**config.mk**
```make
export PLATFORM = ihp-sg13g2
export DESIGN_NAME = video_timing_gen
export DESIGN_NICKNAME = d
export VERILOG_FILES = /design/src/rtl/video_timing_pkg.sv /design/src/rtl/vtg_axis_counter.sv /design/src/rtl/video_timing_gen.sv
export SDC_FILE = /design/constraint.sdc
export NUM_CORES = 1
export LEC_CHECK = 0
export BUFFER_PORTS_ARGS = -buffer_cell sg13g2_buf_2
export CORE_UTILIZATION = 30
export CTS_CLUSTER_DIAMETER = 80
export DETAILED_ROUTE_END_ITERATION = 16
export SETUP_SLACK_MARGIN = 0.4
export SYNTH_ARGS = -nofsm -noshare
export SYNTH_HDL_FRONTEND = slang
export SYNTH_SLANG_ARGS = --single-unit
export TNS_END_PERCENT = 1
```
**constraint.sdc**
```tcl
create_clock -name clk -period 2.3 [get_ports clk]
set_clock_uncertainty 0.15 [all_clocks]
set_input_delay 0.345 -clock clk [delete_from_list [all_inputs] [get_ports clk]]
set_output_delay 0.345 -clock clk [all_outputs]
set_load 0.1 [all_outputs]
```
**src/rtl/video_timing_pkg.sv**
```systemverilog
// Shared types and the default 640x480 mode for the raster timing generator.
package video_timing_pkg;

    typedef enum logic [1:0] {
        IDLE     = 2'd0,
        RUN      = 2'd1,
        STOPPING = 2'd2
    } vtg_state_e;

    localparam int unsigned VTG_H_ACTIVE = 640;
    localparam int unsigned VTG_H_FP     = 16;
    localparam int unsigned VTG_H_SYNC   = 96;
    localparam int unsigned VTG_H_BP     = 48;
    localparam int unsigned VTG_V_ACTIVE = 480;
    localparam int unsigned VTG_V_FP     = 10;
    localparam int unsigned VTG_V_SYNC   = 2;
    localparam int unsigned VTG_V_BP     = 33;
    localparam int unsigned VTG_CW       = 10;
    localparam int unsigned VTG_FC_W     = 8;
    localparam bit          VTG_H_POL    = 1'b0;
    localparam bit          VTG_V_POL    = 1'b0;

endpackage

```
**src/rtl/vtg_axis_counter.sv**
```systemverilog
// One raster axis: CW-bit counter with enable, synchronous clear, wrap at TOTAL-1 and carry-out.
module vtg_axis_counter
    import video_timing_pkg::*;
#(
    parameter int unsigned CW    = VTG_CW,
    parameter int unsigned TOTAL = 800
) (
    input  logic          clk,
    input  logic          rst_n,
    input  logic          clr,
    input  logic          en,
    output logic [CW-1:0] count,
    output logic [CW-1:0] count_nxt_c,
    output logic          carry_c
);

    localparam logic [CW-1:0] LAST = CW'(TOTAL - 1);

    always_comb begin
        count_nxt_c = count;
        carry_c     = 1'b0;
        if (clr) begin
            count_nxt_c = '0;
        end else if (en) begin
            if (count == LAST) begin
                count_nxt_c = '0;
                carry_c     = 1'b1;
            end else begin
                count_nxt_c = count + CW'(1);
            end
        end
    end

    always_ff @(posedge clk or negedge rst_n) begin
        if (!rst_n) count <= '0;
        else        count <= count_nxt_c;
    end

endmodule

```
**src/rtl/video_timing_gen.sv**
```systemverilog
// Parametrised raster timing generator with run/stop control and line/frame strobes.
// Optional completed-frame counter port enabled by defining VTG_FRAME_COUNT_EN.
module video_timing_gen
    import video_timing_pkg::*;
#(
    parameter int unsigned H_ACTIVE   = VTG_H_ACTIVE,
    parameter int unsigned H_FP       = VTG_H_FP,
    parameter int unsigned H_SYNC     = VTG_H_SYNC,
    parameter int unsigned H_BP       = VTG_H_BP,
    parameter int unsigned V_ACTIVE   = VTG_V_ACTIVE,
    parameter int unsigned V_FP       = VTG_V_FP,
    parameter int unsigned V_SYNC     = VTG_V_SYNC,
    parameter int unsigned V_BP       = VTG_V_BP,
    parameter bit          H_SYNC_POL = VTG_H_POL,
    parameter bit          V_SYNC_POL = VTG_V_POL,
    parameter int unsigned CW         = VTG_CW,
    parameter int unsigned FC_W       = VTG_FC_W
) (
    input  logic            clk,
    input  logic            rst_n,
    input  logic            pix_en,
    input  logic            run,
    output logic            hsync,
    output logic            vsync,
    output logic [CW-1:0]   x,
    output logic [CW-1:0]   y,
    output logic            de,
    output logic            line_start,
    output logic            frame_start,
`ifdef VTG_FRAME_COUNT_EN
    output logic [FC_W-1:0] frame_cnt,
`endif
    output logic            busy
);

    localparam int unsigned H_TOTAL = H_ACTIVE + H_FP + H_SYNC + H_BP;
    localparam int unsigned V_TOTAL = V_ACTIVE + V_FP + V_SYNC + V_BP;

    localparam logic [CW-1:0] H_ACT  = CW'(H_ACTIVE);
    localparam logic [CW-1:0] HS_BEG = CW'(H_ACTIVE + H_FP);
    localparam logic [CW-1:0] HS_END = CW'(H_ACTIVE + H_FP + H_SYNC);
    localparam logic [CW-1:0] V_ACT  = CW'(V_ACTIVE);
    localparam logic [CW-1:0] VS_BEG = CW'(V_ACTIVE + V_FP);
    localparam logic [CW-1:0] VS_END = CW'(V_ACTIVE + V_FP + V_SYNC);

    if (((64'(1) << CW) < 64'(H_TOTAL)) || ((64'(1) << CW) < 64'(V_TOTAL)) ||
        (H_SYNC == 0) || (V_SYNC == 0) || (FC_W == 0)) begin : g_param_err
        $fatal(1, "video_timing_gen: invalid timing parameters");
    end

    vtg_state_e      state_q, state_d;
    logic [CW-1:0]   x_nxt_c, y_nxt_c;
    logic            x_carry_c, y_carry_c;
    logic            advance_c, idle_c, active_d;
    logic            de_d, hsync_d, vsync_d, line_start_d, frame_start_d;

    assign idle_c    = (state_q == IDLE);
    assign advance_c = pix_en && !idle_c;

    vtg_axis_counter #(.CW(CW), .TOTAL(H_TOTAL)) u_x_cnt (
        .clk         (clk),
        .rst_n       (rst_n),
        .clr         (idle_c),
        .en          (advance_c),
        .count       (x),
        .count_nxt_c (x_nxt_c),
        .carry_c     (x_carry_c)
    );

    vtg_axis_counter #(.CW(CW), .TOTAL(V_TOTAL)) u_y_cnt (
        .clk         (clk),
        .rst_n       (rst_n),
        .clr         (idle_c),
        .en          (x_carry_c),
        .count       (y),
        .count_nxt_c (y_nxt_c),
        .carry_c     (y_carry_c)
    );

    // y carry only fires while leaving the last pixel of the frame
    always_comb begin
        state_d = state_q;
        unique case (state_q)
            IDLE:     if (run && pix_en) state_d = RUN;
            RUN:      if (!run) state_d = y_carry_c ? IDLE : STOPPING;
            STOPPING: begin
                if (run)            state_d = RUN;
                else if (y_carry_c) state_d = IDLE;
            end
            default:  state_d = IDLE;
        endcase
    end

    // Decode from the next position so all registered outputs move together
    always_comb begin
        active_d      = (state_d != IDLE);
        de_d          = active_d && (x_nxt_c < H_ACT) && (y_nxt_c < V_ACT);
        hsync_d       = (active_d && (x_nxt_c >= HS_BEG) && (x_nxt_c < HS_END)) ? H_SYNC_POL : ~H_SYNC_POL;
        vsync_d       = (active_d && (y_nxt_c >= VS_BEG) && (y_nxt_c < VS_END)) ? V_SYNC_POL : ~V_SYNC_POL;
        line_start_d  = pix_en && active_d && (x_nxt_c == '0);
        frame_start_d = line_start_d && (y_nxt_c == '0);
    end

    always_ff @(posedge clk or negedge rst_n) begin
        if (!rst_n) begin
            state_q     <= IDLE;
            busy        <= 1'b0;
            de          <= 1'b0;
            hsync       <= ~H_SYNC_POL;
            vsync       <= ~V_SYNC_POL;
            line_start  <= 1'b0;
            frame_start <= 1'b0;
        end else begin
            state_q     <= state_d;
            busy        <= active_d;
            line_start  <= line_start_d;
            frame_start <= frame_start_d;
            if (pix_en) begin
                de    <= de_d;
                hsync <= hsync_d;
                vsync <= vsync_d;
            end
        end
    end

`ifdef VTG_FRAME_COUNT_EN
    always_ff @(posedge clk or negedge rst_n) begin
        if (!rst_n)         frame_cnt <= '0;
        else if (y_carry_c) frame_cnt <= frame_cnt + FC_W'(1);
    end
`endif

endmodule

```
**ihp-sg13g2_excerpts/config.mk**
```make
# Some lines of ihp-sg13g2/config.mk
# The design's config.mk overrides what is set with ?=.
export DONT_USE_CELLS += \
sg13g2_lgcp_1 \
sg13g2_sighold \
sg13g2_slgcp_1 \
sg13g2_dfrbp_2
export IO_PLACER_V ?= Metal2
export IO_PLACER_H ?= Metal3
export MIN_ROUTING_LAYER    ?= Metal2
export MAX_ROUTING_LAYER    ?= Metal5
```
**ihp-sg13g2_excerpts/tech.lef**
```lef
# Some lines of ihp-sg13g2/lef/sg13g2_tech.lef
LAYER Metal2
  TYPE ROUTING ;
  DIRECTION VERTICAL ;
  PITCH 0.48 ;
  WIDTH 0.20 ;
END Metal2
LAYER Metal3
  TYPE ROUTING ;
  DIRECTION HORIZONTAL ;
  PITCH 0.42 ;
  WIDTH 0.20 ;
END Metal3
LAYER Metal4
  TYPE ROUTING ;
  DIRECTION VERTICAL ;
  PITCH 0.48 ;
  WIDTH 0.20 ;
END Metal4
LAYER Metal5
  TYPE ROUTING ;
  DIRECTION HORIZONTAL ;
  PITCH 0.42 ;
  WIDTH 0.20 ;
END Metal5
# Some lines of ihp-sg13g2/lef/sg13g2_stdcell.lef
SITE CoreSite
  CLASS CORE ;
  SIZE 0.48 BY 3.78 ;
END CoreSite
```
**ihp-sg13g2_excerpts/setRC.tcl**
```tcl
# Some lines of ihp-sg13g2/setRC.tcl
# kohm/um and pF/um, for estimates until the routed wires are extracted.
set_layer_rc -layer Metal2 -resistance 2.53519E-03 -capacitance 1.69121E-04
set_layer_rc -layer Metal3 -resistance 1.54329E-03 -capacitance 1.82832E-04
set_layer_rc -layer Metal4 -resistance 6.31424E-04 -capacitance 1.66454E-04
set_layer_rc -layer Metal5 -resistance 6.84051E-04 -capacitance 8.57431E-05
set_wire_rc -signal -resistance 2.07259E-03 -capacitance 1.73072E-04
set_wire_rc -clock -resistance 2.48603E-03 -capacitance 1.44812E-04
```
**ihp-sg13g2_excerpts/cells.lib**
```liberty
/* Excerpt of the cell library that the flow read, with its values unchanged. It holds, for a
   selection of cell families, the type with the most instances after synthesis of run 1. It also
   covers part of the worst setup path after layout of run 1. Some of that path's arcs have their
   delay table, in full. The other tables are samples, cut to their first index points. Everything
   else is left out. */
/* ihp-sg13g2/lib/sg13g2_stdcell_typ_1p20V_25C.lib */
library (sg13g2_stdcell_typ_1p20V_25C) {
  delay_model : table_lookup;
  capacitive_load_unit (1,pf);
  leakage_power_unit : "1pW";
  time_unit : "1ns";
  voltage_unit : "1V";
  nom_temperature : 25;
  nom_voltage : 1.2;
  operating_conditions (sg13g2_stdcell_typ_1p20V_25C) {
    process : 1;
    temperature : 25;
    voltage : 1.2;
  }
  lu_table_template (TIMING_DELAY_7x7ds1) {
    variable_1 : input_net_transition;
    variable_2 : total_output_net_capacitance;
  }
  power_lut_template (passive_POWER_7x1ds1) {
    variable_1 : input_transition_time;
  }
  cell (sg13g2_dfrbpq_1) {
    area : 48.9888;
    cell_leakage_power : 510.516;
    pin (Q) {
      direction : "output";
      function : "IQ";
    }
    pin (CLK) {
      direction : "input";
      capacitance : 0.00276968;
      internal_power () {
        rise_power (passive_POWER_7x1ds1) {
          index_1 ("0.0186, 0.0966, 0.174");
          values ( \
            "0.0110468, 0.0106605, 0.0106869" \
          );
        }
      }
    }
    pin (D) {
      direction : "input";
      capacitance : 0.00141962;
    }
    pin (RESET_B) {
      direction : "input";
      capacitance : 0.00508666;
    }
    ff (IQ,IQN) {
      clear : "RESET_B'";
      clocked_on : "CLK";
      next_state : "D";
    }
  }
  cell (sg13g2_inv_1) {
    area : 5.4432;
    cell_leakage_power : 63.0032;
    pin (Y) {
      direction : "output";
      function : "!(A)";
    }
    pin (A) {
      direction : "input";
      capacitance : 0.00286745;
    }
  }
  cell (sg13g2_nand2_1) {
    area : 7.2576;
    cell_leakage_power : 81.2456;
    pin (Y) {
      direction : "output";
      function : "!(A*B)";
    }
    pin (A) {
      direction : "input";
      capacitance : 0.00288593;
    }
    pin (B) {
      direction : "input";
      capacitance : 0.00297812;
    }
  }
  cell (sg13g2_nand3_1) {
    area : 9.072;
    pin (Y) {
      direction : "output";
      function : "!(A*B*C)";
      timing () {
        related_pin : "C";
        timing_sense : negative_unate;
        timing_type : combinational;
        cell_fall (TIMING_DELAY_7x7ds1) {
          index_1 ("0.0186, 0.0966, 0.174, 0.3294, 0.6408, 1.263, 2.5074");
          index_2 ("0.001, 0.0234, 0.039, 0.0648, 0.108, 0.18, 0.3");
          values ( \
            "0.0571511, 0.192513, 0.285443, 0.439264, 0.696317, 1.12471, 1.839", \
            "0.0828929, 0.223763, 0.317191, 0.471129, 0.728545, 1.15743, 1.87152", \
            "0.099889, 0.250183, 0.344842, 0.499122, 0.756678, 1.18554, 1.8998", \
            "0.123249, 0.295429, 0.395541, 0.55316, 0.811579, 1.24064, 1.95658", \
            "0.153729, 0.37037, 0.482429, 0.65214, 0.919915, 1.35218, 2.06685", \
            "0.191117, 0.4857, 0.621321, 0.817591, 1.11162, 1.56554, 2.29138", \
            "0.248953, 0.650458, 0.832689, 1.07665, 1.42319, 1.93123, 2.70611" \
          );
        }
      }
    }
    pin (A) {
      direction : "input";
      capacitance : 0.00287977;
    }
    pin (B) {
      direction : "input";
      capacitance : 0.00300949;
    }
    pin (C) {
      direction : "input";
      capacitance : 0.00297917;
    }
  }
  cell (sg13g2_nor2_1) {
    area : 7.2576;
    cell_leakage_power : 82.9235;
    pin (Y) {
      direction : "output";
      function : "!(A+B)";
    }
    pin (A) {
      direction : "input";
      capacitance : 0.00304068;
    }
    pin (B) {
      direction : "input";
      capacitance : 0.00291906;
    }
  }
  cell (sg13g2_nor4_2) {
    area : 21.7728;
    pin (Y) {
      direction : "output";
      function : "!(A+B+C+D)";
      timing () {
        related_pin : "B";
        timing_sense : negative_unate;
        timing_type : combinational;
        cell_rise (TIMING_DELAY_7x7ds1) {
          index_1 ("0.0186, 0.0966, 0.174, 0.3294, 0.6408, 1.263, 2.5074");
          index_2 ("0.001, 0.0468, 0.078, 0.1296, 0.216, 0.36, 0.6");
          values ( \
            "0.106402, 0.381209, 0.565723, 0.870422, 1.38039, 2.23012, 3.64633", \
            "0.131772, 0.407908, 0.592791, 0.898184, 1.40872, 2.25888, 3.6756", \
            "0.148284, 0.429142, 0.614416, 0.91995, 1.43094, 2.28123, 3.69725", \
            "0.171035, 0.469407, 0.655678, 0.961455, 1.47611, 2.32276, 3.73989", \
            "0.198486, 0.541047, 0.735455, 1.04524, 1.55715, 2.40812, 3.82583", \
            "0.229612, 0.652975, 0.869757, 1.19948, 1.724, 2.5772, 3.99471", \
            "0.283305, 0.82364, 1.08197, 1.45514, 2.02385, 2.90841, 4.33699" \
          );
        }
      }
    }
    pin (A) {
      direction : "input";
      capacitance : 0.00575888;
    }
    pin (B) {
      direction : "input";
      capacitance : 0.00571716;
    }
    pin (C) {
      direction : "input";
      capacitance : 0.00567206;
    }
    pin (D) {
      direction : "input";
      capacitance : 0.00553397;
    }
  }
  cell (sg13g2_o21ai_1) {
    area : 9.072;
    cell_leakage_power : 126.64;
    pin (Y) {
      direction : "output";
      function : "!((A1+A2)*B1)";
    }
    pin (A1) {
      direction : "input";
      capacitance : 0.00337155;
    }
    pin (A2) {
      direction : "input";
      capacitance : 0.0033406;
    }
    pin (B1) {
      direction : "input";
      capacitance : 0.00320963;
    }
  }
}
```
== Word level (Yosys, flattened, before mapping) ==
Index checks and enable logic that the tools add are counted.

* Memories: 0
* Input port bits: 4
* Latch bits: 0
* ROM bits: 0
* Flip-flop bits (word level): 28
* RAM bits: 0

* Reductions and logical operators: 16
* $mul: 0
* Shifts and indexed selects: 0
* Bitwise logic cells: 0
* Add/sub/neg operators: 2
* Divide/modulo/power cells: 0
* Multiplexer cells: 20
* Equality and inequality tests: 4
* $lt $le $gt $ge: 6

{| class="wikitable"
|+ Operators by type and width
! operator !! number
|-
| two-way mux 10 bit || 6
|-
| adder 10 x 1 -> 10 bit, second input constant || 2
|-
| equality test 10 bit, second input constant || 2
|-
| zero test 10 bit || 2
|-
| less-than comparator 10 bit, second input constant || 2
|-
| less-than comparator 10 x 9 -> 1 bit, second input constant || 2
|-
| logical AND 1 bit || 11
|-
| >= comparator 10 bit, second input constant || 1
|-
| >= comparator 10 x 9 -> 1 bit, second input constant || 1
|-
| two-way mux 2 bit || 5
|-
| two-way mux 1 bit || 8
|-
| one-hot mux 2 bit (3 select lines) || 1
|-
| equality test 2 x 1 -> 1 bit, second input constant || 1
|-
| equality test 2 bit, second input constant || 1
|-
| zero test 2 bit || 1
|-
| nonzero test 2 bit || 1
|-
| zero test 1 bit || 1
|}

== Longest topological paths before layout ==
Gate-level depths: netlist of run 1.

* Word-level depth: 14
* Depth in mapped cells: 8
* Mapped depth without buffers: 6

== Modules after synthesis ==
Synthesis of run 1 repeated with hierarchy kept, for this count alone.

* Cells, all modules: 152
* Area total of the unflattened synthesis: 2620.0 um^2

{| class="wikitable"
|+ By module, submodules not included
! module !! cells each !! area each (um^2) !! instances
|-
| vtg_axis_counter (u_y_cnt) || 54 || 954.4 || 1
|-
| vtg_axis_counter (u_x_cnt) || 51 || 889.1 || 1
|-
| video_timing_gen || 47 || 776.6 || 1
|}

== Least setup slack after synthesis of run 1 ==
No wires, ideal clock.

* Path kind: register to register
* Start point: register u_x_cnt.count[2]
* End point: register vsync
* Stages on the path, launching flop included: 8
* Data arrival time: 1.755 ns
* Slack: 0.266 ns
* Clock period less this slack: 2.034 ns
* Buffers on the path: 1
* Path through: dfrbpq_1 -> nand4_1 -> or4_1 -> buf_4 -> nor4_2 -> mux2_1 -> nand4_1 -> o21ai_1

* Longest elaborated chain between the ends: 13

{| class="wikitable"
|+ Ends and longest elaborated chain
! element !! line !! RTL
|-
| from (decl) || vtg_axis_counter.sv:12 || <nowiki>output logic [CW-1:0] count,</nowiki>
|-
| from (signal assigned) || vtg_axis_counter.sv:36 || <nowiki>else count <= count_nxt_c;</nowiki>
|-
| equality test 10 bit (*) || vtg_axis_counter.sv:25 || <nowiki>if (count == LAST) begin</nowiki>
|-
| two-way mux 1 bit (*) || vtg_axis_counter.sv:25 ||
|-
| two-way mux 1 bit (*) || vtg_axis_counter.sv:24 || <nowiki>end else if (en) begin</nowiki>
|-
| two-way mux 1 bit (*) || vtg_axis_counter.sv:22 || <nowiki>if (clr) begin</nowiki>
|-
| branches (longest 7 deep; another with >= comparator 10 x 9 -> 1 bit) || n/a ||
|-
| logical AND 1 bit (*) || video_timing_gen.sv:99 || <nowiki>vsync_d = (active_d && (y_nxt_c >= VS_BEG) && (y_nxt_c < VS_END)) ? V_SYNC_POL : ~V_SYNC_POL;</nowiki>
|-
| two-way mux 1 bit (*) || video_timing_gen.sv:99 ||
|-
| to (signal assigned) || video_timing_gen.sv:110 || <nowiki>vsync <= ~V_SYNC_POL;</nowiki>
|-
| to (signal assigned) || video_timing_gen.sv:121 || <nowiki>vsync <= vsync_d;</nowiki>
|-
| to (decl) || video_timing_gen.sv:24 || <nowiki>output logic vsync,</nowiki>
|}

Every way passes the cells marked *.
A chain may end at the register's enable or synchronous reset.

== Worst setup path after layout of run 1 ==
* Start point: register u_x_cnt.count[7]
* End point: register u_y_cnt.count[8]

* Longest elaborated chain between the ends: 6

{| class="wikitable"
|+ Ends and longest elaborated chain
! element !! line !! RTL
|-
| equality test 10 bit || vtg_axis_counter.sv:25 ||
|-
| two-way mux 1 bit || vtg_axis_counter.sv:25 ||
|-
| two-way mux 1 bit || vtg_axis_counter.sv:24 ||
|-
| two-way mux 1 bit || vtg_axis_counter.sv:22 ||
|-
| two-way mux 10 bit || vtg_axis_counter.sv:24 ||
|-
| two-way mux 10 bit || vtg_axis_counter.sv:22 ||
|-
| net u_y_cnt.count_nxt_c[8] || vtg_axis_counter.sv:13 || <nowiki>output logic [CW-1:0] count_nxt_c,</nowiki>
|-
| to (signal assigned) || vtg_axis_counter.sv:36 ||
|-
| to (decl) || vtg_axis_counter.sv:12 ||
|}

The timed path passes the listed nets, and every way through them passes these cells.

== Cells and area after synthesis of run 1, for the excerpt's cell types ==
{| class="wikitable"
|+ Instances and area
! cell !! number !! area of all instances (um^2)
|-
| dfrbpq_1 || 28 || 1371.7
|-
| nor2_1 || 24 || 174.2
|-
| nand2_1 || 18 || 130.6
|-
| inv_1 || 16 || 87.1
|-
| o21ai_1 || 15 || 136.1
|-
| nand3_1 || 10 || 90.7
|-
| nor4_2 || 2 || 43.5
|-
| types not in the excerpt (19) || 85 || 976.1
|-
| total || 198 || 3010.1
|}

== Slew, load and delay along the final worst setup path of run 1 ==
Loads are pin plus wire capacitance. Wire resistance can move a delay away from a plain table lookup.

* Path kind: register to register
* Launch clock arrival: 0.1941 ns

{| class="wikitable"
|+ Arc by arc
! cell !! pins !! edges !! input wire delay (ns) !! input transition (ns) !! fanout !! output load (pF) !! cell delay (ns) !! output arrival (ns)
|-
| dfrbpq_1 || CLK -> Q || rise -> fall || 0.0000 || 0.0467 || 5 || 0.0262 || 0.2288 || 0.4228
|-
| nand3b_1 || A_N -> Y || fall -> fall || 0.0002 || 0.0860 || 5 || 0.0220 || 0.2324 || 0.6554
|-
| or4_1 || B -> X || fall -> fall || 0.0003 || 0.2026 || 7 || 0.0381 || 0.3605 || 1.0161
|-
| nor4_2 || B -> Y || fall -> rise || 0.0008 || 0.1477 || 5 || 0.0266 || 0.2986 || 1.3156
|-
| nand3_1 || C -> Y || rise -> fall || 0.0003 || 0.2756 || 1 || 0.0060 || 0.1520 || 1.4679
|-
| or3_1 || B -> X || fall -> fall || 0.0000 || 0.0928 || 1 || 0.0077 || 0.1775 || 1.6454
|-
| a21oi_1 || A2 -> Y || fall -> rise || 0.0001 || 0.0476 || 1 || 0.0040 || 0.0832 || 1.7287
|}

* Data arrival time: 1.7288 ns
* Required time: 2.2216 ns
* Slack: 0.4928 ns

==> results of run 1 <==
## metal layers
metal / routed length [µm] / vias to the layer above / GRT usage, %
Metal5: 0 / - / 0
Metal4: 199 / 0 / 0
Metal3: 2649 / 38 / 7.067
Metal1: - / 802 / -
Metal2: 3158 / 740 / 12.44
## metrics by stage
stage	area, µm²	util, %	setup WS, ns	hold slack, ns	total power, mW
floorplan	3021	-	0.4313	0.1125	0.8179
global placement	3304	33.67	0.4840	0.1276	0.8607
detailed placement	3304	33.67	0.4224	0.1313	0.8619
CTS	3398	34.63	0.4218	0.1385	1.059
global route	3436	35.02	0.3896	0.1380	1.089
finish	3436	35.02	0.4928	0.1421	1.054
## critical path, cell delays in order (launching register included)
cell and delay, ns:
dfrbpq_1 0.23, nand3b_1 0.23, or4_1 0.36, nor4_2 0.30
nand3_1 0.15, or3_1 0.18, a21oi_1 0.08
## power breakdown
group,total (mW),internal [mW],switching (mW)
sequential,0.700,0.687,0.0128
combinational,0.152,0.0336,0.119
clock,0.202,0.0952,0.107
total,1.05,0.815,0.238
## cells by family (layout without fill, tap and decap cells)
group                     count (synthesis)  count (layout)  share of synthesized area, %
AOI/OAI and AO/OA                        33              33                         10.85
xor gates and xnor gates                 14              14                         6.751
buffers and inverters                    23              69                         4.882
DFF                                      28              28                         45.57
muxes                                     3               3                         1.808
and+or+nand+nor                          97              97                         30.14
## final timing paths
| kind | start | slack, ns | depth (start not counted) | endpoint |
|---|---|---|---|---|
| max in group asynchronous | rst_n | 1.24 | 3 | u_x_cnt.count[0] |
| min in group asynchronous | rst_n | 0.24 | 1 | vsync |
| hold / removal | hsync | 0.14 | 2 | hsync |
| hold reg to reg | hsync | 0.14 | 2 | hsync |
| setup / recovery | u_x_cnt.count[7] | 0.49 | 6 | u_y_cnt.count[8] |
| setup reg to reg | u_x_cnt.count[7] | 0.49 | 6 | u_y_cnt.count[8] |
## flip-flops by register name, summed over array words and instances (netlist names)
name / count
frame_start: 1
line_start: 1
de: 1
u_x_cnt.count: 10
hsync: 1
u_y_cnt.count: 10
vsync: 1
busy: 1
state_q: 2
## area by class of cell
class                           count  area (µm²)  area share (%)
Timing Repair Buffer               45       381.0           11.09
Clock buffer                        8       94.35           2.746
Sequential cell                    28        1383           40.23
Multi-Input combinational cell    147        1491           43.40
Inverter                           16       87.09           2.534
## layout by cell type (no fill, tap or decap), types with 4 or more instances in the layout
master	count
nand3_1	10
nand4_1	10
a21oi_1	12
inv_1	16
xnor2_1	8
o21ai_1	15
and2_1	5
xor2_1	6
nor4_1	6
nor3_1	4
dfrbpq_2	6
or3_1	4
buf_1	18
buf_4	5
or2_1	4
dfrbpq_1	22
nand2_1	18
buf_2	30
nor2_1	24
==> metrics.txt, run 1 <==
# TYPE chip_impl_metric gauge
chip_impl_metric{name="ios",unit=""} 30
chip_impl_metric{name="numClockSinks",unit=""} 28
chip_impl_metric{name="floorplan.core_area",unit="mm²"} 0.009812
chip_impl_metric{name="clkLatencyLatePin",unit="ns"} 0.20
chip_impl_metric{name="dr_wl_cell",unit="µm"} 24.61
chip_impl_info{name="rsz0062_at_grt",value="false"} 1
chip_impl_metric{name="layout-area-overhead-vs-synth",unit="%"} 14.17
chip_impl_metric{name="number_of_global_route_vias_before_repair",unit=""} 1580
chip_impl_metric{name="track_usage",unit="%"} 4.721
chip_impl_metric{name="post_dr_vias_cell",unit=""} 6.475
chip_impl_metric{name="power.density_cell_area",unit="mW/mm²"} 306.7
chip_impl_metric{name="grt_overflow_total",unit=""} 0
chip_impl_info{name="synth_most_common_cell",value="dfrbpq_1"} 1
chip_impl_metric{name="clock_path_buffers",unit=""} 2
chip_impl_metric{name="syn-mean-instance-area",unit="µm²"} 15.20
chip_impl_metric{name="chipHeight",unit="µm"} 135.2
chip_impl_metric{name="synth_top_cell_area_share",unit="%"} 45.57
chip_impl_metric{name="yosysWarningCount",unit=""} 1
chip_impl_metric{name="static-leakage-power",unit="nW"} 405.1
chip_impl_metric{name="maxClockFrequency",unit="GHz"} 0.5533
chip_impl_metric{name="ctsHoldBuffers",unit=""} 0
chip_impl_metric{name="antenna-diode-count",unit=""} 0
chip_impl_metric{name="io_buffers",unit=""} 29
chip_impl_metric{name="timing_hold_violations_final",unit=""} 0
chip_impl_metric{name="route.final.wire_length",unit="µm"} 6006
chip_impl_info{name="min-delay-path-class",value="reg -> reg"} 1
chip_impl_metric{name="fin_nets",unit=""} 247
chip_impl_metric{name="synth_seq_area_share",unit="%"} 45.57
chip_impl_metric{name="slew_headroom",unit="%"} 86.86
chip_impl_metric{name="dieWidth",unit="µm"} 135.2
chip_impl_metric{name="max_cap_violations",unit=""} 0
chip_impl_metric{name="fp.dieArea",unit="mm²"} 0.01827
chip_impl_info{name="sort_of_element_at_the_end_of_the_critical_path",value="register"} 1
chip_impl_metric{name="ys_ff_latch",unit=""} 28
chip_impl_metric{name="final_period_minus_worst_setup_slack",unit="ns"} 1.807
chip_impl_metric{name="pins_over_their_fanout_limit",unit=""} 0
chip_impl_metric{name="number_of_core_rows",unit=""} 26
chip_impl_metric{name="irDropWorstVdd",unit="mV"} 4.982
chip_impl_metric{name="postSynthCellCount",unit=""} 198
chip_impl_info{name="synth_flop_cell",value="dfrbpq_1"} 1
chip_impl_metric{name="drt.antenna.violating_nets",unit=""} 0
chip_impl_metric{name="first_iteration_detailed_routing_drc_count",unit=""} 101
chip_impl_metric{name="worst_pin_slew",unit="ns"} 0.3296
chip_impl_metric{name="postCtsSetupRepairBufs",unit=""} 0
chip_impl_metric{name="detailedPlacementHpwl",unit="µm"} 4605
chip_impl_metric{name="drive_above_1_share",unit="%"} 17.62
chip_impl_metric{name="clock_transition_at_the_registers_of_the_reported_paths",unit="ns"} 0.06
chip_impl_metric{name="timing.final.max_slew_violations",unit=""} 0
chip_impl_metric{name="synthesis.nets",unit=""} 202
chip_impl_metric{name="initial_core_util",unit="%"} 30.68
chip_impl_metric{name="maximum_number_of_pins_on_one_net_before_global_route_repair",unit=""} 9
chip_impl_info{name="timing.setup.critical_path_class",value="reg -> reg"} 1
chip_impl_info{name="synth_top_cell_by_area",value="dfrbpq_1"} 1
chip_impl_metric{name="post_cts_resized",unit=""} 0
chip_impl_metric{name="worst_ep_required_time",unit="ns"} 2.22
chip_impl_metric{name="filler_cell_count",unit=""} 660
chip_impl_metric{name="synthesized_cell_area",unit="mm²"} 0.003010
chip_impl_metric{name="cp_max_fo",unit=""} 7
chip_impl_metric{name="final_worst_path_period_share",unit="%"} 78.57
chip_impl_metric{name="drcViolationCount",unit=""} 0
chip_impl_metric{name="worst_ep_arrival_time",unit="ns"} 1.73
chip_impl_info{name="worstSetupStartpointType",value="register"} 1
chip_impl_metric{name="grt_pass1_wl",unit="µm"} 9669
chip_impl_metric{name="dp.cells",unit=""} 231
chip_impl_info{name="outcome",value="finished, final reports clean"} 1
chip_impl_info{name="cts_tree",value="done"} 1
chip_impl_metric{name="drtPass1Iterations",unit=""} 4
chip_impl_info{name="clock_tree.root_cell",value="buf_4"} 1
chip_impl_info{name="synth.top_cells.by_count",value="28 x dfrbpq_1, 24 x nor2_1, 18 x nand2_1, 16 x inv_1, 15 x o21ai_1"} 1
chip_impl_metric{name="final_cells",unit=""} 244
chip_impl_info{name="largest_cells_by_area_after_synthesis",value="dfrbpq_1 46%, nor2_1 5.8%, o21ai_1 4.5%"} 1
chip_impl_metric{name="globalplace.congestion",unit=""} 0.4610
chip_impl_metric{name="cts.htree.levels",unit=""} 2
chip_impl_metric{name="cts_buffers",unit=""} 5
chip_impl_metric{name="floorplan.tapcells",unit=""} 0
chip_impl_metric{name="route.vias.total",unit=""} 1580
chip_impl_metric{name="fin_setup_tns",unit="ns"} 0
chip_impl_metric{name="yosysUniqueCellTypes",unit=""} 26
chip_impl_metric{name="setup_viol_count_final",unit=""} 0
chip_impl_metric{name="initial_antenna_violation_count",unit=""} 0
Power figures use the tool's default switching activity.
==> inputs of run 2 (changes only) <==
--- a/config.mk
+++ b/config.mk
@@ -5,6 +5,7 @@
 export SDC_FILE = /design/constraint.sdc
 export NUM_CORES = 1
 export LEC_CHECK = 0
+export ABC_AREA = 1
 export BUFFER_PORTS_ARGS = -buffer_cell sg13g2_buf_2
 export CORE_UTILIZATION = 30
 export CTS_CLUSTER_DIAMETER = 80
==> constraint.sdc (replaced) <==
create_clock -name clk -period 1.5 [get_ports clk]
set_clock_uncertainty 0.15 [all_clocks]
set_input_delay 0.225 -clock clk [delete_from_list [all_inputs] [get_ports clk]]
set_output_delay 0.225 -clock clk [all_outputs]
set_load 0.1 [all_outputs]
==> run 2 against run 1 <==
Effect of this change:
- the run now ends with negative setup slack unresolved
- power up 48%
- design area up 10%
- area after synthesis down 9.5%
- global-route usage grew 0.18 points
- cell count rose by 23%
- via count down 2.1%
- routed wire length fell by 2.7%
- clock power increased by 56%
- critical endpoint is now frame_start
==> metrics.txt, run 2 <==
# TYPE chip_impl_metric gauge
chip_impl_metric{name="antenna-diode-count",unit=""} 0
chip_impl_metric{name="drt.antenna.violating_nets",unit=""} 0
chip_impl_metric{name="ys_ff_latch",unit=""} 28
chip_impl_info{name="failed_checks",value="negative setup slack"} 1
chip_impl_metric{name="route.final.wire_length",unit="µm"} 5844
chip_impl_metric{name="globalplace.congestion",unit=""} 0.4668
chip_impl_metric{name="global_route.usage.metal2",unit="%"} 13.10
chip_impl_metric{name="fin_setup_tns",unit="ns"} -0.8013
chip_impl_metric{name="drive_above_1_share",unit="%"} 25.33
chip_impl_metric{name="number_of_core_rows",unit=""} 24
chip_impl_metric{name="slew_headroom",unit="%"} 89.35
chip_impl_metric{name="swShare",unit="%"} 20.53
chip_impl_metric{name="dieWidth",unit="µm"} 130.3
chip_impl_metric{name="fin_nets",unit=""} 303
chip_impl_metric{name="synth-compound-area-share",unit="%"} 2.996
chip_impl_metric{name="detailedPlacementHpwl",unit="µm"} 4567
chip_impl_metric{name="number_of_global_route_vias_before_repair",unit=""} 1557
chip_impl_metric{name="irDropWorstVdd",unit="mV"} 4.944
chip_impl_metric{name="worst_pin_slew",unit="ns"} 0.2671
chip_impl_metric{name="timing.final.max_slew_violations",unit=""} 0
chip_impl_metric{name="cts.htree.levels",unit=""} 2
chip_impl_metric{name="ios",unit=""} 30
chip_impl_metric{name="sequential_cell_area",unit="mm²"} 0.001384
chip_impl_metric{name="wire_length_on_metal3",unit="µm"} 2428
chip_impl_metric{name="grt_pass1_wl",unit="µm"} 9403
chip_impl_metric{name="route.vias.total",unit=""} 1547
chip_impl_metric{name="gr-usage-metal3",unit="%"} 7.263
chip_impl_metric{name="synthesis.nets",unit=""} 199
chip_impl_metric{name="clock_transition_at_the_registers_of_the_reported_paths",unit="ns"} 0.05
chip_impl_info{name="grt_most_used_layer",value="Metal2"} 1
chip_impl_metric{name="drtPass1Iterations",unit=""} 4
chip_impl_info{name="sort_of_element_at_the_end_of_the_critical_path",value="register"} 1
chip_impl_info{name="worstSetupStartpointType",value="register"} 1
chip_impl_metric{name="final_period_minus_worst_setup_slack",unit="ns"} 1.666
chip_impl_metric{name="max_cap_violations",unit=""} 0
chip_impl_metric{name="synthXorXnorAreaFrac",unit="%"} 0.5326
chip_impl_info{name="min-delay-path-class",value="in -> reg"} 1
chip_impl_info{name="timing.setup.critical_path_class",value="reg -> reg"} 1
chip_impl_metric{name="worst_ep_arrival_time",unit="ns"} 1.60
chip_impl_metric{name="post_dr_vias_cell",unit=""} 5.157
chip_impl_info{name="clock_tree.root_cell",value="buf_4"} 1
chip_impl_metric{name="io_buffers",unit=""} 29
chip_impl_metric{name="numClockSinks",unit=""} 28
chip_impl_info{name="synth_top_cell_by_area",value="dfrbpq_1"} 1
chip_impl_info{name="synth_most_common_cell",value="inv_1"} 1
chip_impl_metric{name="power_report.internal_total",unit="mW"} 1.239
chip_impl_metric{name="initial_antenna_violation_count",unit=""} 0
chip_impl_metric{name="fp.dieArea",unit="mm²"} 0.01698
chip_impl_info{name="reg_top3",value="u_x_cnt.count: 10 flops, u_y_cnt.count: 10 flops, state_q: 2 flops"} 1
chip_impl_metric{name="floorplan.tapcells",unit=""} 0
chip_impl_metric{name="synth_top_cell_area_share",unit="%"} 50.33
chip_impl_metric{name="setup_viol_count_final",unit=""} 8
chip_impl_metric{name="maxClockFrequency",unit="GHz"} 0.6002
chip_impl_metric{name="track_usage",unit="%"} 4.902
chip_impl_metric{name="power.density_cell_area",unit="mW/mm²"} 411.5
chip_impl_metric{name="maximum_number_of_pins_on_one_net_before_global_route_repair",unit=""} 9
chip_impl_info{name="mostFrequentLayoutCells",value="63 x buf_1, 38 x inv_1, 33 x nand2_1, 23 x nand3_1, 23 x buf_2"} 1
chip_impl_metric{name="setup_ws",unit="ns"} -0.1662
chip_impl_info{name="combinational_family_with_the_most_area_after_synthesis",value="simple AND/OR/NAND/NOR gates"} 1
chip_impl_metric{name="dpl_cell_area",unit="mm²"} 0.003453
chip_impl_metric{name="dr_wl_cell",unit="µm"} 19.48
chip_impl_info{name="cts_tree",value="done"} 1
chip_impl_metric{name="p_seq_share",unit="%"} 67.1
chip_impl_metric{name="metal2_length",unit="µm"} 3320
chip_impl_metric{name="yosys.area_share.simple",unit="%"} 38.02
chip_impl_metric{name="worst_ep_required_time",unit="ns"} 1.43
chip_impl_metric{name="synth_seq_area_share",unit="%"} 50.33
chip_impl_metric{name="multi_input_comb_area",unit="mm²"} 0.001179
chip_impl_metric{name="drcViolationCount",unit=""} 0
chip_impl_metric{name="cts_buffers",unit=""} 5
chip_impl_metric{name="postSynthCellCount",unit=""} 195
chip_impl_metric{name="initial_core_util",unit="%"} 31.61
chip_impl_info{name="synth.top_cells.by_count",value="39 x inv_1, 38 x nand2_1, 28 x dfrbpq_1, 23 x nand3_1, 20 x nor2_1"} 1
chip_impl_metric{name="dr_wl_metal4",unit="µm"} 95
chip_impl_info{name="final_common_cell",value="buf_1"} 1
chip_impl_metric{name="grt_overflow_total",unit=""} 0
chip_impl_metric{name="first_iteration_detailed_routing_drc_count",unit=""} 44
chip_impl_info{name="largest_cells_by_area_after_synthesis",value="dfrbpq_1 50%, nand2_1 10%, inv_1 7.8%"} 1
chip_impl_metric{name="synthesized_cell_area",unit="mm²"} 0.002725
chip_impl_info{name="synth_flop_cell",value="dfrbpq_1"} 1
chip_impl_metric{name="pins_over_their_fanout_limit",unit=""} 0
chip_impl_info{name="rsz0062_at_grt",value="true"} 1
chip_impl_metric{name="clock_path_buffers",unit=""} 2
chip_impl_metric{name="static-leakage-power",unit="nW"} 313.3
chip_impl_metric{name="syn-mean-instance-area",unit="µm²"} 13.98
chip_impl_metric{name="use_metal4",unit="%"} 0
chip_impl_metric{name="clkLatencyLatePin",unit="ns"} 0.20
chip_impl_metric{name="filler_cell_count",unit=""} 581
chip_impl_metric{name="layout-area-overhead-vs-synth",unit="%"} 39.01
chip_impl_metric{name="chipHeight",unit="µm"} 130.3
chip_impl_metric{name="p_comb_share",unit="%"} 12.7
chip_impl_metric{name="timing_hold_violations_final",unit=""} 0
chip_impl_metric{name="stdcell_area",unit="mm²"} 0.003788
chip_impl_metric{name="switchingPower",unit="mW"} 0.3201
chip_impl_metric{name="yosysWarningCount",unit=""} 1
chip_impl_metric{name="post_synthesis_mux_area_share",unit="%"} 0
chip_impl_metric{name="clockPowerShare",unit="%"} 20.2
chip_impl_metric{name="final_worst_path_period_share",unit="%"} 111.1
chip_impl_metric{name="cp_max_fo",unit=""} 3
chip_impl_metric{name="yosysUniqueCellTypes",unit=""} 20
chip_impl_info{name="outcome",value="finished, violations left"} 1
chip_impl_metric{name="floorplan.core_area",unit="mm²"} 0.008622
run 2: cell count changes after synthesis, moves of 6 or more:
cell	delta
nand2_1	+20
nand3_1	+13
o21ai_1	-12
xnor2_1	-7
a21oi_1	-6
xor2_1	-6
inv_1	+23
run 2: power groups by stage:
| stage | Combinational [mW] | Clock (mW) | Sequential (mW) |
|---|---|---|---|
| global route | 0.215 | 0.348 | 1.05 |
| global placement | 0.191 | 0 | 1.06 |
| finish | 0.197 | 0.315 | 1.05 |
| floorplan | 0.0493 | 0 | 1.14 |
| detailed placement | 0.192 | 0 | 1.06 |
| CTS | 0.194 | 0.323 | 1.05 |
run 2: through the flow:
step	total power [mW]	setup slack [ns]	cells	util [%]	hold WS, ns
floorplan	1.188	-0.3514	195	-	0.1171
global placement	1.253	-0.2392	285	40.05	0.1355
detailed placement	1.254	-0.2710	285	40.05	0.1355
CTS	1.564	-0.1796	299	42.28	0.06135
global route	1.609	-0.2948	300	43.94	0.07551
finish	1.559	-0.1662	300	43.94	0.06973
run 2: final timing paths:
| path | from | to | slack, ns | cells after the start |
|---|---|---|---|---|
| worst max-delay path | u_x_cnt.count[0] | frame_start | -0.17 | 13 |
| worst min-delay path | run | state_q[0] | 0.07 | 3 |
| worst max register to register | u_x_cnt.count[0] | frame_start | -0.17 | 13 |
| worst min register to register | de | de | 0.15 | 2 |
| max in group asynchronous | rst_n | u_y_cnt.count[3] | 0.78 | 2 |
| min in group asynchronous | rst_n | u_x_cnt.count[9] | 0.11 | 1 |
run 2: critical path, cell delays in order, from the launching register on:
cell and delay, ns:
dfrbpq_2 0.20, nand2_2 0.05, nor3_2 0.10, nand3_1 0.13
nor3_2 0.16, nand4_1 0.12, buf_2 0.12, nor3_2 0.10
nand3_1 0.12, nand2_1 0.07, nand2_2 0.07, nand2_2 0.06
nand2_2 0.05, nor2_2 0.06
run 2: per-layer routing:
layer | vias to the layer above | share of wire (%)
Metal4 | 0 | 1.6
Metal5 | - | 0
Metal2 | 674 | 57
Metal3 | 23 | 42
Metal1 | 850 | -
run 2: final cells by class:
class	instances	area share [%]
clock buffer	8	2.490
inverter	39	5.651
sequential	28	36.54
timing repair buffer	98	24.19
multi-input combinational	127	31.13
run 2: what timing repair did:
action / in CTS / in global routing
pin swaps: 16 / 10
setup endpoints to repair: 33 / 43
setup buffers: 6 / 1
resized for setup: 14 / 23
hold buffers: 0 / 0
run 2: kinds of logic (layout without fill, tap and decap cells):
family	Yosys count	count (layout)
AND/OR/NAND/NOR	117	117
buffers and inverters	40	145
flip-flops	28	28
AO/OA/AOI/OAI	9	9
XOR/XNOR	1	1
==> inputs of run 3 (changes only) <==
--- a/config.mk
+++ b/config.mk
@@ -10,6 +10,7 @@
 export CORE_UTILIZATION = 30
 export CTS_CLUSTER_DIAMETER = 80
 export DETAILED_ROUTE_END_ITERATION = 16
+export REMOVE_ABC_BUFFERS = 1
 export SETUP_SLACK_MARGIN = 0.4
 export SYNTH_ARGS = -nofsm -noshare
 export SYNTH_HDL_FRONTEND = slang
==> run 3 against run 2 <==
Effect of this change:
- the flow still finishes with violations (negative setup slack)
- highest routed layer unchanged
- design area decreased by 0.38%
- global-route usage hardly changed
- routed wire length down 0.92%
- largest power group unchanged
- power shrank 2.4%
==> metrics.txt, run 3 (synthesized netlist as in run 2, its figures left out) <==
# TYPE chip_impl_metric gauge
chip_impl_metric{name="totalPowerFinal",unit="mW"} 1.522
chip_impl_metric{name="worst_pin_slew",unit="ns"} 0.2719
chip_impl_metric{name="ctsHoldBuffers",unit=""} 0
chip_impl_metric{name="filler_cell_count",unit=""} 569
chip_impl_metric{name="setup_viol_count_final",unit=""} 10
chip_impl_metric{name="initial_antenna_violation_count",unit=""} 0
chip_impl_info{name="worst_path_dominant_cell_family",value="simple AND/OR/NAND/NOR gates"} 1
chip_impl_metric{name="worst_ep_arrival_time",unit="ns"} 1.62
chip_impl_metric{name="drtPass1Iterations",unit=""} 4
chip_impl_info{name="timing.setup.critical_path_class",value="reg -> reg"} 1
chip_impl_metric{name="chipHeight",unit="µm"} 130.3
chip_impl_metric{name="number_of_core_rows",unit=""} 24
chip_impl_metric{name="maxClockFrequency",unit="GHz"} 0.5938
chip_impl_metric{name="globalplace.congestion",unit=""} 0.4702
chip_impl_metric{name="cts.htree.levels",unit=""} 2
chip_impl_metric{name="irDropWorstVdd",unit="mV"} 4.475
chip_impl_metric{name="power_report.internal_total",unit="mW"} 1.217
chip_impl_metric{name="sequential_cell_area",unit="mm²"} 0.001374
chip_impl_metric{name="static-leakage-power",unit="nW"} 317.1
chip_impl_metric{name="drive_above_1_share",unit="%"} 23.92
chip_impl_metric{name="final_worst_path_period_share",unit="%"} 112.3
chip_impl_metric{name="route.vias.total",unit=""} 1565
chip_impl_metric{name="floorplan.tapcells",unit=""} 0
chip_impl_info{name="cts_tree",value="done"} 1
chip_impl_metric{name="post-route-util",unit="%"} 43.77
chip_impl_metric{name="number_of_global_route_vias_before_repair",unit=""} 1635
chip_impl_metric{name="grt_overflow_total",unit=""} 0
chip_impl_metric{name="crit_buf_inv",unit=""} 5
chip_impl_metric{name="drcViolationCount",unit=""} 0
chip_impl_metric{name="ios",unit=""} 30
chip_impl_metric{name="clkLatencyLatePin",unit="ns"} 0.20
chip_impl_info{name="reg_top3",value="u_x_cnt.count: 10 flops, u_y_cnt.count: 10 flops, state_q: 2 flops"} 1
chip_impl_metric{name="p_seq_share",unit="%"} 68.8
chip_impl_metric{name="clock_path_buffers",unit=""} 2
chip_impl_metric{name="clock_transition_at_the_registers_of_the_reported_paths",unit="ns"} 0.05
chip_impl_metric{name="worst_ep_required_time",unit="ns"} 1.43
chip_impl_metric{name="clockPowerShare",unit="%"} 18.0
chip_impl_metric{name="track_usage",unit="%"} 4.884
chip_impl_metric{name="max_cap_violations",unit=""} 0
chip_impl_metric{name="post_dr_vias_cell",unit=""} 5.199
chip_impl_metric{name="detailedPlacementHpwl",unit="µm"} 4647
chip_impl_info{name="final_common_cell",value="buf_1"} 1
chip_impl_info{name="cell_chain_of_the_critical_path",value="inv_1, nor2_2, nand4_1, buf_2, nor3_2, buf_2, inv_1, nand2_1, nand3_1, inv_1, nand3_1, nor2_1, nor2b_1, nand2_1, nand2_1"} 1
chip_impl_metric{name="fin_nets",unit=""} 307
chip_impl_info{name="cpMaxStageDelayCell",value="dfrbpq_1"} 1
chip_impl_metric{name="p_comb_share",unit="%"} 13.1
chip_impl_metric{name="dr_wl_cell",unit="µm"} 19.24
chip_impl_metric{name="route.final.wire_length",unit="µm"} 5790
chip_impl_metric{name="power.density_cell_area",unit="mW/mm²"} 403.2
chip_impl_metric{name="timing_hold_violations_final",unit=""} 0
chip_impl_info{name="crit_path_start",value="u_x_cnt.count[4]"} 1
chip_impl_metric{name="switchingPower",unit="mW"} 0.3040
chip_impl_metric{name="antenna-diode-count",unit=""} 0
chip_impl_info{name="outcome",value="finished, violations left"} 1
chip_impl_metric{name="drt.antenna.violating_nets",unit=""} 0
chip_impl_metric{name="cts_buffers",unit=""} 5
chip_impl_metric{name="layout-area-overhead-vs-synth",unit="%"} 38.48
chip_impl_info{name="mostFrequentLayoutCells",value="60 x buf_1, 37 x inv_1, 34 x nand2_1, 27 x dfrbpq_1, 27 x buf_2"} 1
chip_impl_info{name="r2r_start",value="u_x_cnt.count[4]"} 1
chip_impl_info{name="sort_of_element_at_the_end_of_the_critical_path",value="register"} 1
chip_impl_metric{name="cp_max_fo",unit=""} 3
chip_impl_info{name="min-delay-path-class",value="in -> reg"} 1
chip_impl_metric{name="final_period_minus_worst_setup_slack",unit="ns"} 1.684
chip_impl_info{name="clock_tree.root_cell",value="buf_4"} 1
chip_impl_metric{name="io_buffers",unit=""} 29
chip_impl_metric{name="grt_pass1_wl",unit="µm"} 9475
chip_impl_metric{name="floorplan.core_area",unit="mm²"} 0.008622
chip_impl_info{name="holdCritStartpoint",value="run"} 1
chip_impl_metric{name="numClockSinks",unit=""} 28
chip_impl_metric{name="swShare",unit="%"} 19.98
chip_impl_metric{name="multi_input_comb_area",unit="mm²"} 0.001168
chip_impl_metric{name="maximum_number_of_pins_on_one_net_before_global_route_repair",unit=""} 9
chip_impl_metric{name="dp_worst_setup_slack",unit="ns"} -0.2842
chip_impl_metric{name="first_iteration_detailed_routing_drc_count",unit=""} 98
chip_impl_info{name="rsz0062_at_grt",value="true"} 1
chip_impl_metric{name="initial_core_util",unit="%"} 31.61
chip_impl_metric{name="setup_ws",unit="ns"} -0.1842
chip_impl_metric{name="fin_setup_tns",unit="ns"} -0.9939
chip_impl_info{name="failed_checks",value="negative setup slack"} 1
chip_impl_metric{name="slew_headroom",unit="%"} 89.15
chip_impl_info{name="worstSetupStartpointType",value="register"} 1
chip_impl_metric{name="dieWidth",unit="µm"} 130.3
chip_impl_metric{name="timing.final.max_slew_violations",unit=""} 0
chip_impl_metric{name="pins_over_their_fanout_limit",unit=""} 0
chip_impl_metric{name="fp.dieArea",unit="mm²"} 0.01698
chip_impl_metric{name="max_stage_delay",unit="ns"} 0.19
[run 3: cell types whose count changed in the layout (fill, tap and decap cells not counted), moves of 3 or more]
cell,delta
dfrbpq_1,+6
dfrbpq_2,-6
buf_2,+4
buf_1,-3
[run 3: power groups by stage]
| stage | Clock, mW | Combinational [mW] | Sequential, mW |
|---|---|---|---|
| after floorplan | 0 | 0.0473 | 1.14 |
| after global placement | 0 | 0.193 | 1.06 |
| after detailed placement | 0 | 0.194 | 1.06 |
| after CTS | 0.282 | 0.197 | 1.05 |
| after global routing | 0.312 | 0.218 | 1.05 |
| final | 0.274 | 0.200 | 1.05 |
[run 3: final timing paths]
path | end | slack, ns | cells after the start
max | vsync | -0.18 | 15
min | state_q[0] | 0.07 | 3
max reg2reg | vsync | -0.18 | 15
min reg2reg | vsync | 0.16 | 2
max in group asynchronous | u_y_cnt.count[1] | 0.67 | 3
min in group asynchronous | u_x_cnt.count[3] | 0.12 | 1
[run 3: per-layer routing]
layer	routed length (µm)	vias to the layer above	global-route usage, %
Metal1	-	850	-
Metal2	3247	692	12.69
Metal3	2466	23	7.508
Metal4	76	0	0
Metal5	0	-	0
[run 3: timing repair]
action	CTS	global route
setup buffers	7	0
pin swaps	13	10
endpoints found under the setup margin	32	40
resized for setup	19	22
[run 3: cell type report]
type / instances / area share (%)
Inverter: 39 / 5.721
Timing Repair Buffer: 102 / 25.00
Multi-Input combinational cell: 127 / 30.96
Sequential cell: 28 / 36.39
Clock buffer: 5 / 1.923
[run 3: tightest hold or removal path, cell delays in order]
cell	delay (ns)
buf_2	0.06
nand3b_1	0.06
inv_1	0.04
[run 3: metrics by stage]
stage	instances	area, µm²	hold slack, ns
after global routing	301	3774	0.07217
final	301	3774	0.07398
after floorplan	194	2716	0.1171
after global placement	289	3466	0.1376
after detailed placement	289	3466	0.1411
after CTS	301	3674	0.06495
